## config.mk

```make
export PLATFORM = asap7
export DESIGN_NAME = tlu_stream_arb_flat
export DESIGN_NICKNAME = d
export VERILOG_FILES = /design/src/rtl/tlu_stream_arb_if.sv /design/src/rtl/tlu_stream_arb.sv /design/src/flat_wrapper.sv
export SDC_FILE = /design/constraint.sdc
export NUM_CORES = 1
export LEC_CHECK = 0
export ABC_AREA = 1
export BUFFER_PORTS_ARGS = -buffer_cell BUFx2_ASAP7_75t_R
export CORE_MARGIN = 0.75
export CORE_UTILIZATION = 54
export CORNER = TC
export DETAILED_ROUTE_END_ITERATION = 10
export PLACE_DENSITY = 0.86
export REMOVE_ABC_BUFFERS = 1
export SKIP_CTS_REPAIR_TIMING = 1
export SLEW_MARGIN = 20
export SYNTH_ARGS = -nofsm -noshare
export SYNTH_HDL_FRONTEND = slang
export SYNTH_SLANG_ARGS = --single-unit
```

## constraint.sdc

```tcl
# times in ps, capacitances in fF
create_clock -name BUS_CLK -period 530 [get_ports BUS_CLK]
set_input_delay 26.5 -clock BUS_CLK [delete_from_list [all_inputs] [get_ports BUS_CLK]]
set_output_delay 26.5 -clock BUS_CLK [all_outputs]
set_load 1 [all_outputs]
```

## src/rtl/tlu_stream_arb_if.sv

```systemverilog
// rtl/tlu_stream_arb_if.sv - handshake bundle between FWFT sources, the arbiter and stream_fifo
interface tlu_stream_arb_if #(
  parameter int N_SRC = 4
) ();
  logic [N_SRC-1:0]    SRC_EN;
  logic [N_SRC-1:0]    SRC_EMPTY;
  logic [16*N_SRC-1:0] SRC_DATA;
  logic [N_SRC-1:0]    SRC_READ;
  logic                FIFO_READ;
  logic                FIFO_EMPTY;
  logic [15:0]         FIFO_DATA;

  // master is the arbiter side; slave is the sources plus stream_fifo side
  modport master (
    input  SRC_EN, SRC_EMPTY, SRC_DATA, FIFO_READ,
    output SRC_READ, FIFO_EMPTY, FIFO_DATA
  );
  modport slave (
    output SRC_EN, SRC_EMPTY, SRC_DATA, FIFO_READ,
    input  SRC_READ, FIFO_EMPTY, FIFO_DATA
  );
endinterface

```

## src/rtl/tlu_stream_arb.sv

```systemverilog
// rtl/tlu_stream_arb.sv - round-robin bounded-burst arbiter of FWFT sources onto stream_fifo
// Optional per-grant header word (16'hFF00|G) is built when STREAM_ARB_HEADER_EN is defined.
module tlu_stream_arb #(
  parameter int N_SRC     = 4,
  parameter int MAX_BURST = 64
) (
  input  logic             BUS_CLK,
  input  logic             BUS_RST_N,
  tlu_stream_arb_if.master bus,
  output logic [2:0]       GRANT_ID,
  output logic             BUSY,
  output logic [31:0]      WORD_CNT
);

`ifdef STREAM_ARB_HEADER_EN
  typedef enum logic [1:0] {S_IDLE, S_HDR, S_GRANT} state_t;
`else
  typedef enum logic [1:0] {S_IDLE, S_GRANT} state_t;
`endif

  state_t             state;
  logic [2:0]         last;
  logic [7:0]         burst_cnt;
  logic [7:0]         en_pad;
  logic [7:0]         empty_pad;
  logic [7:0]         req_pad;
  logic [127:0]       data_pad;
  logic               found;
  logic [2:0]         next_g;
  logic [3:0]         probe;
  logic               g_empty;
  logic               pop;
  logic               burst_done;
  logic               fifo_empty;
  logic [15:0]        fifo_data;
  logic [N_SRC-1:0]   src_read;

  // Pad to 8 sources so the 3-bit grant index can address every vector directly;
  // padded slots read as disabled and empty.
  assign en_pad    = 8'(bus.SRC_EN);
  assign empty_pad = ~8'(~bus.SRC_EMPTY);
  assign req_pad   = en_pad & ~empty_pad;
  assign data_pad  = 128'(bus.SRC_DATA);

  always_comb begin
    found  = 1'b0;
    next_g = '0;
    probe  = '0;
    for (int k = 1; k <= N_SRC; k++) begin
      probe = 4'(last) + 4'(k);
      if (probe >= 4'(N_SRC)) probe = probe - 4'(N_SRC);
      if (!found && req_pad[probe[2:0]]) begin
        found  = 1'b1;
        next_g = probe[2:0];
      end
    end
  end

  assign g_empty    = empty_pad[GRANT_ID] | ~en_pad[GRANT_ID];
  assign pop        = (state == S_GRANT) && bus.FIFO_READ && !g_empty;
  assign burst_done = pop && (burst_cnt == 8'(MAX_BURST - 1));

  always_comb begin
    fifo_empty = 1'b1;
    fifo_data  = '0;
    case (state)
`ifdef STREAM_ARB_HEADER_EN
      S_HDR: begin
        fifo_empty = 1'b0;
        fifo_data  = 16'hFF00 | {13'd0, GRANT_ID};
      end
`endif
      S_GRANT: begin
        fifo_empty = g_empty;
        fifo_data  = data_pad[{GRANT_ID, 4'b0000} +: 16];
      end
      default: ;
    endcase
  end

  always_comb begin
    src_read = '0;
    for (int i = 0; i < N_SRC; i++) begin
      src_read[i] = pop && (GRANT_ID == 3'(i));
    end
  end

  assign bus.FIFO_EMPTY = fifo_empty;
  assign bus.FIFO_DATA  = fifo_data;
  assign bus.SRC_READ   = src_read;

  always_ff @(posedge BUS_CLK or negedge BUS_RST_N) begin
    if (!BUS_RST_N) begin
      state     <= S_IDLE;
      last      <= 3'(N_SRC - 1);
      burst_cnt <= '0;
      GRANT_ID  <= '0;
      BUSY      <= 1'b0;
      WORD_CNT  <= '0;
    end else begin
      case (state)
        S_IDLE: begin
          if (found) begin
            GRANT_ID  <= next_g;
            BUSY      <= 1'b1;
            burst_cnt <= '0;
`ifdef STREAM_ARB_HEADER_EN
            state     <= S_HDR;
`else
            state     <= S_GRANT;
`endif
          end
        end
`ifdef STREAM_ARB_HEADER_EN
        S_HDR: begin
          if (bus.FIFO_READ) state <= S_GRANT;
        end
`endif
        S_GRANT: begin
          if (pop) begin
            WORD_CNT  <= WORD_CNT + 32'd1;
            burst_cnt <= burst_cnt + 8'd1;
          end
          // Drained/disabled source or full burst both hand the bus back via IDLE
          if (g_empty || burst_done) begin
            state    <= S_IDLE;
            last     <= GRANT_ID;
            GRANT_ID <= '0;
            BUSY     <= 1'b0;
          end
        end
        default: state <= S_IDLE;
      endcase
    end
  end

endmodule
```

## src/flat_wrapper.sv

```systemverilog
// flat-port wrapper written by rule: the top's interface ports become plain ports
module tlu_stream_arb_flat 
#(
  parameter int N_SRC     = 4,
  parameter int MAX_BURST = 64
)
  (BUS_CLK, BUS_RST_N, GRANT_ID, BUSY, WORD_CNT, bus_SRC_EN, bus_SRC_EMPTY, bus_SRC_DATA, bus_FIFO_READ, bus_SRC_READ, bus_FIFO_EMPTY, bus_FIFO_DATA);
  tlu_stream_arb_if #(.N_SRC(N_SRC)) bus_i ();
  input  logic BUS_CLK;
  input  logic BUS_RST_N;
  output logic [2:0] GRANT_ID;
  output logic BUSY;
  output logic [31:0] WORD_CNT;
  input wire logic [$bits(bus_i.SRC_EN)-1:0] bus_SRC_EN;
  input wire logic [$bits(bus_i.SRC_EMPTY)-1:0] bus_SRC_EMPTY;
  input wire logic [$bits(bus_i.SRC_DATA)-1:0] bus_SRC_DATA;
  input wire logic [$bits(bus_i.FIFO_READ)-1:0] bus_FIFO_READ;
  output wire logic [$bits(bus_i.SRC_READ)-1:0] bus_SRC_READ;
  output wire logic [$bits(bus_i.FIFO_EMPTY)-1:0] bus_FIFO_EMPTY;
  output wire logic [$bits(bus_i.FIFO_DATA)-1:0] bus_FIFO_DATA;
  assign bus_i.SRC_EN = bus_SRC_EN;
  assign bus_i.SRC_EMPTY = bus_SRC_EMPTY;
  assign bus_i.SRC_DATA = bus_SRC_DATA;
  assign bus_i.FIFO_READ = bus_FIFO_READ;
  assign bus_SRC_READ = bus_i.SRC_READ;
  assign bus_FIFO_EMPTY = bus_i.FIFO_EMPTY;
  assign bus_FIFO_DATA = bus_i.FIFO_DATA;
  tlu_stream_arb #(.N_SRC(N_SRC), .MAX_BURST(MAX_BURST)) u_core (.BUS_CLK(BUS_CLK), .BUS_RST_N(BUS_RST_N), .bus(bus_i), .GRANT_ID(GRANT_ID), .BUSY(BUSY), .WORD_CNT(WORD_CNT));
endmodule
```

## asap7_excerpts/config.mk

```make
# Some lines of asap7/config.mk
# A value set with ?= is a default, which the design's own settings replace.
export DONT_USE_CELLS          = *x1p*_ASAP7* *xp*_ASAP7*
export DONT_USE_CELLS          += SDF* ICG*
export IO_PLACER_H             ?= M4
export IO_PLACER_V             ?= M5
export PLACE_DENSITY ?= 0.60
export MIN_ROUTING_LAYER       ?= M2
export MIN_CLK_ROUTING_LAYER   ?= M4
export MAX_ROUTING_LAYER       ?= M7
```

## asap7_excerpts/tech.lef

```lef
# Some lines of asap7/lef/asap7_tech_1x_201209.lef
LAYER M1
  TYPE ROUTING ;
  DIRECTION VERTICAL ;
  PITCH 0.036 ;
  WIDTH 0.018 ;
END M1
LAYER M2
  TYPE ROUTING ;
  DIRECTION HORIZONTAL ;
  WIDTH 0.018 ;
  PITCH 0.045 0.036 ;
END M2
LAYER M3
  TYPE ROUTING ;
  DIRECTION VERTICAL ;
  PITCH 0.036 ;
  WIDTH 0.018 ;
END M3
LAYER M4
  TYPE ROUTING ;
  DIRECTION HORIZONTAL ;
  PITCH 0.048 ;
  WIDTH 0.024 ;
END M4
LAYER M5
  TYPE ROUTING ;
  DIRECTION VERTICAL ;
  PITCH 0.048 ;
  WIDTH 0.024 ;
END M5
LAYER M6
  TYPE ROUTING ;
  DIRECTION HORIZONTAL ;
  PITCH 0.064 ;
  WIDTH 0.032 ;
END M6
LAYER M7
  TYPE ROUTING ;
  DIRECTION VERTICAL ;
  PITCH 0.064 ;
  WIDTH 0.032 ;
  TYPE ROUTING ;
  DIRECTION VERTICAL ;
END M7
# Some lines of asap7/lef/asap7sc7p5t_28_R_1x_220121a.lef
SITE asap7sc7p5t
  CLASS CORE ;
  SIZE 0.054 BY 0.270 ;
END asap7sc7p5t
```

## asap7_excerpts/setRC.tcl

```tcl
# Some lines of asap7/setRC.tcl
# Resistance in kohm and capacitance in fF, per um of wire. Final timing uses extracted values instead.
set_layer_rc -layer M2 -resistance 4.62311E-02 -capacitance 1.84542E-01
set_layer_rc -layer M3 -resistance 3.63251E-02 -capacitance 1.53955E-01
set_layer_rc -layer M4 -resistance 2.03083E-02 -capacitance 1.89434E-01
set_layer_rc -layer M5 -resistance 1.93005E-02 -capacitance 1.71593E-01
set_layer_rc -layer M6 -resistance 1.18619E-02 -capacitance 1.76146E-01
set_layer_rc -layer M7 -resistance 1.25311E-02 -capacitance 1.47030E-01
set_wire_rc -signal -resistance 3.23151E-02 -capacitance 1.73323E-01
set_wire_rc -clock -resistance 5.13971E-02 -capacitance 1.44549E-01
```

## asap7_excerpts/cells.lib

```liberty
/* An excerpt, not the whole library; the values are those that the flow read. It holds, for a
   selection of cell families, the type with the most total area after synthesis of run 1. Some
   cells of the worst setup path after layout of run 1 are included. Delay tables are given for some
   arcs of that path. Of an arc's conditions, only those that set its delay on the path are kept.
   Units and nominal conditions, the same in each file, are given once. Everything else is left out.
   */
/* asap7/lib/NLDM/asap7sc7p5t_OA_RVT_TT_nldm_211120.lib.gz */
library (asap7sc7p5t_OA_RVT_TT_nldm_211120) {
  delay_model : table_lookup;
  capacitive_load_unit (1,ff);
  leakage_power_unit : "1pW";
  time_unit : "1ps";
  voltage_unit : "1V";
  nom_temperature : 25;
  nom_voltage : 0.7;
  operating_conditions (PVT_0P7V_25C) {
    process : 1;
    temperature : 25;
    voltage : 0.7;
  }
  lu_table_template (delay_template_7x7_x1) {
    variable_1 : input_net_transition;
    variable_2 : total_output_net_capacitance;
  }
  cell (OAI21x1_ASAP7_75t_R) {
    area : 0.11664;
    leakage_power () {
      value : 140.085;
    }
    pin (Y) {
      direction : output;
      function : "(!A1 * !A2) + (!B)";
      timing () {
        related_pin : "B";
        timing_sense : negative_unate;
        timing_type : combinational;
        when : "(!A1 * A2)";
        cell_rise (delay_template_7x7_x1) {
          index_1 ("5, 10, 20, 40, 80, 160, 320");
          index_2 ("0.72, 1.44, 2.88, 5.76, 11.52, 23.04, 46.08");
          values ( \
            "5.88369, 7.38164, 10.3578, 16.1743, 27.6714, 50.6539, 96.2304", \
            "7.60253, 9.22537, 12.1412, 17.976, 29.5605, 52.441, 97.9558", \
            "10.0604, 12.2765, 15.8883, 21.7398, 33.3176, 56.1454, 101.611", \
            "13.3827, 16.5399, 21.5145, 29.0774, 40.9278, 63.4128, 109.339", \
            "17.9001, 22.2885, 29.1687, 39.7426, 55.1024, 79.0053, 123.973", \
            "23.9921, 30.0369, 39.4875, 54.3169, 75.889, 107.361, 154.853", \
            "32.6278, 40.5544, 53.4187, 73.6242, 103.975, 147.918, 211.22" \
          );
        }
      }
    }
    pin (A1) {
      direction : input;
      capacitance : 1.1124;
    }
    pin (A2) {
      direction : input;
      capacitance : 0.952497;
    }
    pin (B) {
      direction : input;
      capacitance : 1.25069;
    }
  }
}
/* asap7/lib/NLDM/asap7sc7p5t_SEQ_RVT_TT_nldm_220123.lib */
library (asap7sc7p5t_SEQ_RVT_TT_nldm_220123) {
  cell (DFFASRHQNx1_ASAP7_75t_R) {
    area : 0.37908;
    leakage_power () {
      value : 288.555;
    }
    pin (QN) {
      direction : output;
      function : "IQN";
    }
    pin (CLK) {
      direction : input;
      capacitance : 0.462899;
    }
    pin (D) {
      direction : input;
      capacitance : 0.561679;
    }
    pin (RESETN) {
      direction : input;
      capacitance : 0.73979;
    }
    pin (SETN) {
      direction : input;
      capacitance : 1.07945;
    }
    ff (IQN,IQNN) {
      clear : "!SETN";
      clocked_on : "CLK";
      next_state : "!D";
      preset : "!RESETN";
    }
  }
}
/* asap7/lib/NLDM/asap7sc7p5t_SIMPLE_RVT_TT_nldm_211120.lib.gz */
library (asap7sc7p5t_SIMPLE_RVT_TT_nldm_211120) {
  lu_table_template (delay_template_7x7_x1) {
    variable_1 : input_net_transition;
    variable_2 : total_output_net_capacitance;
  }
  cell (NAND2x1_ASAP7_75t_R) {
    area : 0.08748;
    leakage_power () {
      value : 91.2355;
    }
    pin (Y) {
      direction : output;
      function : "(!A) + (!B)";
      timing () {
        related_pin : "B";
        timing_sense : negative_unate;
        timing_type : combinational;
        cell_fall (delay_template_7x7_x1) {
          index_1 ("5, 10, 20, 40, 80, 160, 320");
          index_2 ("0.72, 1.44, 2.88, 5.76, 11.52, 23.04, 46.08");
          values ( \
            "6.5223, 8.65977, 12.8212, 21.0656, 37.5115, 70.413, 136.198", \
            "8.14373, 10.2745, 14.4145, 22.6994, 39.1016, 72.107, 137.834", \
            "10.2158, 13.1088, 17.7457, 25.9856, 42.3784, 75.3163, 141.036", \
            "12.9037, 16.8992, 23.1671, 32.7547, 49.335, 82.1571, 147.899", \
            "15.9811, 21.3879, 30.0204, 43.0511, 62.8081, 95.4389, 161.352", \
            "19.2702, 26.6206, 38.4652, 56.308, 82.4591, 122.475, 188.335", \
            "21.6028, 31.7518, 47.6553, 72.2157, 108.6, 161.703, 241.635" \
          );
        }
      }
    }
    pin (A) {
      direction : input;
      capacitance : 0.990183;
    }
    pin (B) {
      direction : input;
      capacitance : 0.990331;
    }
  }
}
```

-- Use of the excerpt's cells after synthesis of run 1
- instances and area (cell ; number ; area (µm²)):
    DFFASRHQNx1 ; 45 ; 17.059
    NAND2x1 ; 82 ; 7.173
    OAI21x1 ; 58 ; 6.765
    types not in the excerpt (30) ; 313 ; 31.886
    total ; 498 ; 62.884

-- Worst setup path after layout of run 1, arc by arc
With extracted wires. A load is pins plus wire; the timer also models wire resistance, so a delay can differ from the table's value at that load.
- kind: register to register
- launch clock arrival: 57.4 ps
- arcs (cell ; pins ; edges ; input wire delay (ps) ; slew at the input (ps) ; fanout ; load capacitance (fF) ; cell delay (ps) ; arrival at the output (ps)):
    DFFASRHQNx1 ; CLK -> QN ; rise -> rise ; 0.0 ; 26.4 ; 6 ; 10.46 ; 105.5 ; 162.9
    INVx4 ; A -> Y ; rise -> fall ; 0.6 ; 107.0 ; 4 ; 3.82 ; 20.4 ; 184.0
    NOR2x1 ; B -> Y ; fall -> rise ; 0.3 ; 26.0 ; 18 ; 10.52 ; 52.1 ; 236.3
    AOI22x1 ; A1 -> Y ; rise -> fall ; 1.3 ; 107.1 ; 1 ; 1.12 ; 21.3 ; 258.9
    NAND2x1 ; A -> Y ; fall -> rise ; 0.1 ; 28.5 ; 1 ; 2.12 ; 24.4 ; 283.4
    NOR2x2 ; A -> Y ; rise -> fall ; 0.2 ; 28.6 ; 3 ; 5.04 ; 22.7 ; 306.3
    NAND3x2 ; A -> Y ; fall -> rise ; 0.3 ; 26.3 ; 21 ; 25.81 ; 65.0 ; 371.5
    BUFx6f ; A -> Y ; rise -> rise ; 3.6 ; 134.7 ; 39 ; 44.84 ; 57.5 ; 432.5
    NAND2x1 ; B -> Y ; rise -> fall ; 21.5 ; 102.4 ; 1 ; 1.52 ; 23.3 ; 477.3
    OAI21x1 ; B -> Y ; fall -> rise ; 0.2 ; 30.2 ; 1 ; 0.64 ; 11.5 ; 489.0
- arrival time: 489.0 ps
- required time: 568.4 ps
- path slack: 79.3 ps

==> results.py, run 1 <==
metrics = {
    "power_and_ir_drop": {
        "pwr-share-seq": 0.209,
        "leakage_nw": 57.12,
        "p_int_mw": 0.2367,
        "p_sw_frac": 0.5172,
        "power_density_nw_per_um2": 6461,
        "combPwrFrac": 0.672,
        "clockPowerShare": 0.120,
        "total_power_mw": 0.4903,
        "max-vdd-ir-drop_uv": 3564,
        "p_switching_mw": 0.2536,
    },
    "floorplan": {
        "num_io_pins": 132,
        "die_y_um": 12.29,
        "core_um2": 113.2,
        "fp.dieW_um": 12.29,
        "std_cell_rows": 39,
        "initial_core_util": 0.5557,
        "dieArea_um2": 151.1,
    },
    "critical_path": {
        "slowest_delay_ps": 105,
        "timing.rr.start": "u_core.GRANT_ID[0]",
        "critPathMaxFanout": 39,
        "critPathLaunch": "u_core.GRANT_ID[0]",
        "cpMostUsedCell": "NAND2x1",
        "crit_path_end_kind": "flop",
        "cp-start-kind": "flop",
        "critical_path_class": "flop to flop",
        "slowest_stage": "DFFASRHQNx1",
        "required_ps": 568,
        "crit_chain": "INVx4, NOR2x1, AOI22x1, NAND2x1, NOR2x2, NAND3x2, BUFx6f, NAND2x1, OAI21x1",
        "arrival_ps": 489,
    },
    "global_routing": {
        "grt-ovfl-total": 0,
        "grt_max_degree": 46,
        "grt_usage": 0.1037,
        "grt_pass1_wl_um": 2104,
        "grt_pass1_vias": 4828,
    },
    "cells_and_area": {
        "area_delta_synth_final_pct": 20.68,
        "diodes": 0,
        "drive_above_1_share": 0.3218,
        "fin_area_um2": 75.89,
        "fin_util": 0.6707,
        "finalNetCount": 736,
        "fin_cells": 740,
    },
    "synthesis": {
        "synth-adder-area-share": 0,
        "synth_top_area_cell": "DFFASRHQNx1",
        "synth_comb_area_leader": "simple AND/OR/NAND/NOR gates",
        "synthSimpleGateAreaFrac": 0.2940,
        "avgSynthCellArea_um2": 0.1263,
        "yosysWarnings": 1,
        "yosysUniqueCellTypes": 33,
        "synth.cell_area_um2": 62.88,
        "synth_compound_area_frac": 0.2720,
        "synth-seq-cells": 45,
        "async_flop_share": 1.000,
        "synth_area_leaders": "DFFASRHQNx1 (27%), NAND2x1 (11%), OAI21x1 (11%)",
        "netlist.area_leader.share": 0.2713,
        "synth_cells": 498,
        "synth-xor-area-share": 0.08416,
        "synth-seq-area-share": 0.2713,
        "synth_flop_cell": "DFFASRHQNx1",
    },
    "drt": {
        "viasPerCell": 6.626,
        "drc": 0,
        "drt_pass1_iterations": 3,
        "ant_nets": 0,
        "vias": 4903,
        "routed_wl_um": 1257,
        "drtIter0Drc": 83,
        "post_drt_wl_per_cell_um": 1.699,
    },
    "placement": {
        "dpl_cell_area_um2": 75.06,
        "io_buffers": 130,
        "place.gp.congestion": 0.5434,
        "dp_hpwl_um": 1033,
        "place_inst": 732,
        "post-place-ws_ps": 91.34,
    },
    "run": {
        "cap_violations": 0,
    },
    "timing": {
        "finalSetupTns_ps": 0,
        "finalSetupViolations": 0,
        "tightest_slew_ps": 215.1,
        "clock.fmax_mhz": 2219,
        "fin_crit_sh": 0.8503,
        "final_max_slew_viol_count": 0,
        "finalHoldViolCount": 2,
        "fin_skew_ps": 4.248,
        "fin_hold_ws_ps": -0.5953,
        "fin_crit_ps": 450.7,
        "finalWorstSetupSlack_ps": 79.33,
        "rsz0062_at_grt": "no",
        "slew_headroom": 0.3278,
    },
    "cts": {
        "path_clk_slew_ps": 26,
        "root_buffer": "BUFx4",
        "cts_sinks": 45,
        "htreeDepth": 2,
        "cts_buffers": 5,
        "cts_buffer_depth": 2,
        "clock_latency_ps": 58,
        "tritoncts": "done",
    },
    "outcome": {
        "outcome": "complete, but fails checks",
        "violations": "hold timing",
    },
    "min_path": {
        "hold_class": "primary input to asynchronous set/reset pin",
    },
}
power by group through the flow:
stage | Sequential (mW) | Clock [mW] | Combinational, mW
after floorplan | 0.107 | 0 | 0.253
after global placement | 0.104 | 0 | 0.326
after detailed placement | 0.104 | 0 | 0.330
after CTS | 0.102 | 0.0593 | 0.331
after global routing | 0.104 | 0.0622 | 0.347
final | 0.102 | 0.0588 | 0.329
state kept, by name, summed over array words and instances, names as in the netlist:
signal	flops
u_core.BUSY	1
u_core.GRANT_ID	2
u_core.WORD_CNT	32
u_core.burst_cnt	8
u_core.last	2
cell families after synthesis:
group,after synthesis
other,2
xor gates and xnor gates,33
and+or+nand+nor,189
AOI/OAI and AO/OA,144
DFF,45
buffers and inverters,85
layout make-up:
cell class	count	area, µm²
Clock inverter	1	0.07290
Fill cell	602	37.27
Multi-Input combinational cell	366	40.88
Tie cell	46	2.012
Timing Repair Buffer	134	9.885
Tap cell	78	2.274
Clock buffer	7	0.7582
Sequential cell	45	17.06
Inverter	63	2.945
cell usage after synthesis, types with 6 or more instances:
cell,n
NAND3x1,13
AND2x2,6
OAI21x1,58
XOR2x2,31
NOR2x1,59
OA21x2,21
NAND2x1,82
AO22x1,32
DFFASRHQNx1,45
NOR3x1,6
INVx1,57
BUFx2,13
AND3x1,8
AOI21x1,22
placed cells by master, fill, tap and decap left out, drive strengths merged:
| cell type | netlist | routed |
|---|---|---|
| BUF | 22 | 141 |
| NAND2 | 83 | 83 |
| INV | 63 | 64 |
| NOR2 | 62 | 62 |
| OAI21 | 58 | 58 |
| DFFASRHQN | 45 | 45 |
| TIEHI | 1 | 45 |
| AO22 | 32 | 32 |
| XOR2 | 31 | 31 |
| AOI21 | 22 | 22 |
| OA21 | 21 | 21 |
| NAND3 | 14 | 14 |
| AND3 | 8 | 8 |
| AND2 | 6 | 6 |
| NOR3 | 6 | 6 |
| AND4 | 5 | 5 |
| AOI22 | 4 | 4 |
| OAI22 | 4 | 4 |
| AO21 | 3 | 3 |
| OR3 | 2 | 2 |
| XNOR2 | 2 | 2 |
| OR4 | 2 | 2 |
| AND5 | 1 | 1 |
| TIELO | 1 | 1 |
worst paths after layout:
kind	endpoint	slack, ps	cells after the start
max	u_core.WORD_CNT[19]	79	9
min	u_core.WORD_CNT[16]	-0.6	1
max reg2reg	u_core.WORD_CNT[19]	79	9
min reg2reg	u_core.burst_cnt[7]	63	1
max in group asynchronous	u_core.last[0]	439	1
min in group BUS_CLK	u_core.BUSY	33	4
per-layer routing:
layer	wire length, µm	global-route usage
M2	417	0.2237
M3	638	0.2173
M4	129	0.03405
M5	71	0.03058
M6	0	0
M7	0	0
critical path, delay by kind of cell, from the launching register on:
kind	cells	cell delay, ps
AND/OR/NAND/NOR	5	188
AO/OA/AOI/OAI	2	33
flip-flops	1	105
buffers and inverters	2	78
Note: power is estimated with default switching activity, not from simulation.
==> run 2, diff against run 1 <==
clock period = 510 ps   (was 530 ps; I/O delays follow)
==> results.py, run 2 (synthesis gave the netlist of run 1 again) <==
metrics = {
    "timing": {
        "final_max_slew_viol_count": 0,
        "fin_crit_sh": 0.8807,
        "tightest_slew_ps": 207.6,
        "finalHoldViolCount": 0,
        "finalSetupViolations": 0,
        "finalSetupTns_ps": 0,
        "slew_headroom": 0.3513,
        "clock.fmax_mhz": 2226,
        "fin_hold_ws_ps": 5.012,
        "finalWorstSetupSlack_ps": 60.84,
        "fin_crit_ps": 449.2,
        "fin_skew_ps": 3.448,
        "rsz0062_at_grt": "no",
    },
    "drt": {
        "drtIter0Drc": 103,
        "drc": 0,
        "post_drt_wl_per_cell_um": 1.757,
        "ant_nets": 0,
        "drt_pass1_iterations": 4,
        "routed_wl_um": 1300,
        "vias": 4889,
        "viasPerCell": 6.607,
    },
    "cts": {
        "cts_buffers": 5,
        "tritoncts": "done",
        "cts_sinks": 45,
        "path_clk_slew_ps": 26,
        "htreeDepth": 2,
        "clock_latency_ps": 58,
        "cts_buffer_depth": 2,
        "root_buffer": "BUFx4",
    },
    "cells_and_area": {
        "finalNetCount": 736,
        "largestRegisters": "u_core.WORD_CNT (32), u_core.burst_cnt (8)",
        "layout_common_cells": "BUFx2 (131), NAND2x1 (82), NOR2x1 (59), OAI21x1 (58), INVx1 (57)",
        "area_delta_synth_final_pct": 21.03,
        "largest_reg_flops": 32,
        "fin_cells": 740,
        "diodes": 0,
        "final_common_cell": "BUFx2",
        "drive_above_1_share": 0.3218,
        "n_fill_cell": 587,
        "regMostFlops": "u_core.WORD_CNT",
    },
    "global_routing": {
        "grt_pass1_vias": 4876,
        "grt_max_degree": 46,
        "grt-ovfl-total": 0,
        "grt_pass1_wl_um": 2132,
        "grt_usage": 0.1058,
    },
    "critical_path": {
        "cpMostUsedCell": "NOR2x1",
        "slowest_delay_ps": 106,
        "crit_path_end_kind": "output pin",
        "cp-start-kind": "flop",
        "reg2reg_depth": 9,
        "worstSetupPathDepth": 8,
        "required_ps": 485,
        "critical_path_class": "flop to output pin",
        "crit_chain": "INVx4, NOR2x1, AOI22x1, NAND2x1, NOR2x2, NAND3x2, NOR2x1, BUFx2",
        "arrival_ps": 424,
        "critPathMaxFanout": 20,
        "slowest_stage": "DFFASRHQNx1",
        "cp_top_family": "simple AND/OR/NAND/NOR gates",
        "cp_num_buf_inv": 2,
    },
    "min_path": {
        "hold_class": "primary input to asynchronous set/reset pin",
    },
    "placement": {
        "place.gp.congestion": 0.5687,
        "dp_hpwl_um": 1065,
        "post-place-ws_ps": 82.30,
        "place_inst": 732,
        "io_buffers": 130,
    },
    "floorplan": {
        "num_io_pins": 132,
        "fp.dieW_um": 12.29,
        "std_cell_rows": 39,
        "initial_core_util": 0.5557,
        "core_um2": 113.2,
        "dieArea_um2": 151.1,
        "die_y_um": 12.29,
    },
    "power_and_ir_drop": {
        "leakage_nw": 57.60,
        "max-vdd-ir-drop_uv": 3442,
        "power_density_nw_per_um2": 6859,
    },
    "outcome": {
        "outcome": "completed",
    },
    "run": {
        "cap_violations": 0,
    },
}
[run 2: cell types whose count changed in the layout (fill, tap and decap cells not counted), sizes merged]
cell	delta
BUF	+1
INV	-1
[run 2: worst paths after layout]
path                                      from                  end  slack [ps]
setup / recovery            u_core.GRANT_ID[0]      bus_SRC_READ[3]          61
hold / removal                       BUS_RST_N  u_core.WORD_CNT[19]           5
setup reg to reg            u_core.GRANT_ID[0]  u_core.burst_cnt[6]          78
hold reg to reg            u_core.burst_cnt[7]  u_core.burst_cnt[7]          65
max in group asynchronous            BUS_RST_N       u_core.last[0]         417
min in group BUS_CLK             bus_FIFO_READ          u_core.BUSY          31
[run 2: through the flow]
stage                     utilization  area, µm²  power [mW]
after floorplan                     -      62.90      0.3750
after global placement         0.6638      75.12      0.4476
after detailed placement       0.6638      75.12      0.4544
after CTS                      0.6726      76.11      0.5241
after global routing           0.6726      76.11      0.5440
final                          0.6726      76.11      0.5220
[run 2: report_power, final]
group / switching [mW] / internal, mW
clock: 0.0343 / 0.0361
sequential: 0.0239 / 0.0826
combinational: 0.208 / 0.137
[run 2: layer usage]
layer  part of all wire  track usage  routed length (µm)  up-vias
M5                0.058      0.03306                  76        0
M7                    0            0                   0        -
M3                 0.51       0.2269                 665      281
M2                 0.33       0.2201                 433     2592
M1                    -            -                   -     1916
M4                0.095      0.03512                 124      100
M6                    0            0                   0        0
[run 2: final cells by class]
| type | count | area (µm²) | share of cell area |
|---|---|---|---|
| Tap cell | 78 | 2.274 | 0.02989 |
| Inverter | 63 | 2.945 | 0.03870 |
| Tie cell | 46 | 2.012 | 0.02644 |
| Multi-Input combinational cell | 366 | 40.88 | 0.5372 |
| Timing Repair Buffer | 134 | 9.944 | 0.1307 |
| Sequential cell | 45 | 17.06 | 0.2241 |
| Clock buffer | 8 | 0.9914 | 0.01303 |
==> run 3, diff against run 2 <==
CORE_ASPECT_RATIO = 0.5   (was unset)
MAX_ROUTING_LAYER = M5   (was unset)
==> results.py, run 3 (synthesis gave the netlist of run 1 again) <==
metrics = {
    "cells_and_area": {
        "diodes": 0,
        "fin_cells": 718,
        "area_delta_synth_final_pct": 19.61,
        "final_common_cell": "BUFx2",
        "layout_common_cells": "BUFx2 (132), NAND2x1 (82), NOR2x1 (59), OAI21x1 (58), INVx1 (57)",
        "drive_above_1_share": 0.3218,
        "fin_area_um2": 75.22,
        "regMostFlops": "u_core.WORD_CNT",
        "largestRegisters": "u_core.WORD_CNT (32), u_core.burst_cnt (8)",
        "fin_util": 0.6534,
        "finalNetCount": 736,
        "largest_reg_flops": 32,
    },
    "cts": {
        "path_clk_slew_ps": 28,
        "cts_buffer_depth": 2,
        "htreeDepth": 2,
        "clock_latency_ps": 59,
        "tritoncts": "done",
        "cts_buffers": 5,
        "root_buffer": "BUFx4",
        "cts_sinks": 45,
    },
    "floorplan": {
        "dieArea_um2": 153.0,
        "core_um2": 115.1,
        "die_y_um": 9.131,
        "num_io_pins": 132,
        "fp.dieW_um": 16.76,
        "std_cell_rows": 28,
        "initial_core_util": 0.5462,
    },
    "global_routing": {
        "grt_usage": 0.1349,
        "grt_max_degree": 46,
        "grt_pass1_vias": 4817,
        "grt_pass1_wl_um": 2122,
        "grt-ovfl-total": 0,
    },
    "timing": {
        "fin_skew_ps": 4.394,
        "fin_crit_sh": 0.8279,
        "finalHoldViolCount": 0,
        "clock.fmax_mhz": 2368,
        "final_max_slew_viol_count": 0,
        "finalWorstSetupSlack_ps": 87.75,
        "rsz0062_at_grt": "no",
        "finalSetupViolations": 0,
        "fin_crit_ps": 422.3,
        "slew_headroom": 0.3544,
        "tightest_slew_ps": 206.6,
        "finalSetupTns_ps": 0,
    },
    "outcome": {
        "outcome": "completed",
    },
    "critical_path": {
        "critPathMaxFanout": 18,
        "timing.rr.start": "u_core.GRANT_ID[0]",
        "arrival_ps": 397,
        "cp-start-kind": "flop",
        "crit_path_end_kind": "output pin",
        "required_ps": 485,
        "critPathLaunch": "u_core.GRANT_ID[0]",
        "critical_path_class": "flop to output pin",
    },
    "drt": {
        "vias": 4853,
        "drc": 0,
        "ant_nets": 0,
        "drt_pass1_iterations": 4,
        "viasPerCell": 6.759,
        "wl_m4_um": 115,
        "dr_wl_m3_um": 642,
        "m2_length_um": 485,
        "drtIter0Drc": 95,
        "routed_wl_um": 1279,
        "post_drt_wl_per_cell_um": 1.781,
    },
    "power_and_ir_drop": {
        "power_density_nw_per_um2": 6745,
        "leakage_nw": 57.16,
        "max-vdd-ir-drop_uv": 2409,
    },
    "placement": {
        "dp_hpwl_um": 1047,
        "place.gp.congestion": 0.6659,
        "dpl_cell_area_um2": 74.47,
        "place_inst": 710,
        "post-place-ws_ps": 107.8,
        "io_buffers": 130,
    },
    "run": {
        "cap_violations": 0,
    },
    "min_path": {
        "hold_class": "primary input to asynchronous set/reset pin",
    },
}
==> run 3: path summary, 6_finish.rpt <==
path                                             to  slack [ps]  cells after the start
worst max register to register  u_core.WORD_CNT[18]         104                      9
worst max-delay path                bus_SRC_READ[3]          88                      8
worst min-delay path            u_core.WORD_CNT[24]         0.1                      1
max in group asynchronous            u_core.last[1]         418                      1
min in group BUS_CLK            u_core.burst_cnt[2]          14                      4
worst min register to register  u_core.burst_cnt[7]          65                      1
==> run 3: metal layers <==
layer | vias up | track usage | share of wire
M1 | 1916 | - | -
M2 | 2628 | 0.2242 | 0.38
M3 | 253 | 0.2204 | 0.50
M4 | 56 | 0.03765 | 0.090
M5 | 0 | 0.02105 | 0.028
M6 | 0 | - | 0
M7 | - | - | 0
==> run 3: per-stage QoR <==
| stage | hold slack [ps] | total power, mW |
|---|---|---|
| 2_1_floorplan | -1.168 | 0.3750 |
| 3_3_place_gp | 65.78 | 0.4502 |
| 3_5_place_dp | 65.79 | 0.4532 |
| 4_1_cts | 4.766 | 0.5104 |
| 5_1_grt | 3.584 | 0.5317 |
| 6_report | 0.1495 | 0.5074 |
==> run 3: power by group <==
group / total, mW / switching (mW) / internal, mW
Combinational: 0.343 / 0.206 / 0.137
Clock: 0.0582 / 0.0355 / 0.0226
Sequential: 0.106 / 0.0237 / 0.0826
==> run 3: final cells by class <==
type,count,area (µm²)
Clock buffer,7,0.6561
Timing Repair Buffer,134,9.944
Inverter,63,2.945
Multi-Input combinational cell,366,40.88
Clock inverter,1,0.08748
Tie cell,46,2.012
Sequential cell,45,17.06
Fill cell,630,39.91
Tap cell,56,1.633
==> run 3: worst max-delay path, cell delays in order, from the launching register on <==
cell         delay (ps)
DFFASRHQNx1         105
INVx4                21
NOR2x1               53
AOI22x1              21
NAND2x1              24
NOR2x2               23
NAND3x2              38
NOR2x1               22
BUFx2                24
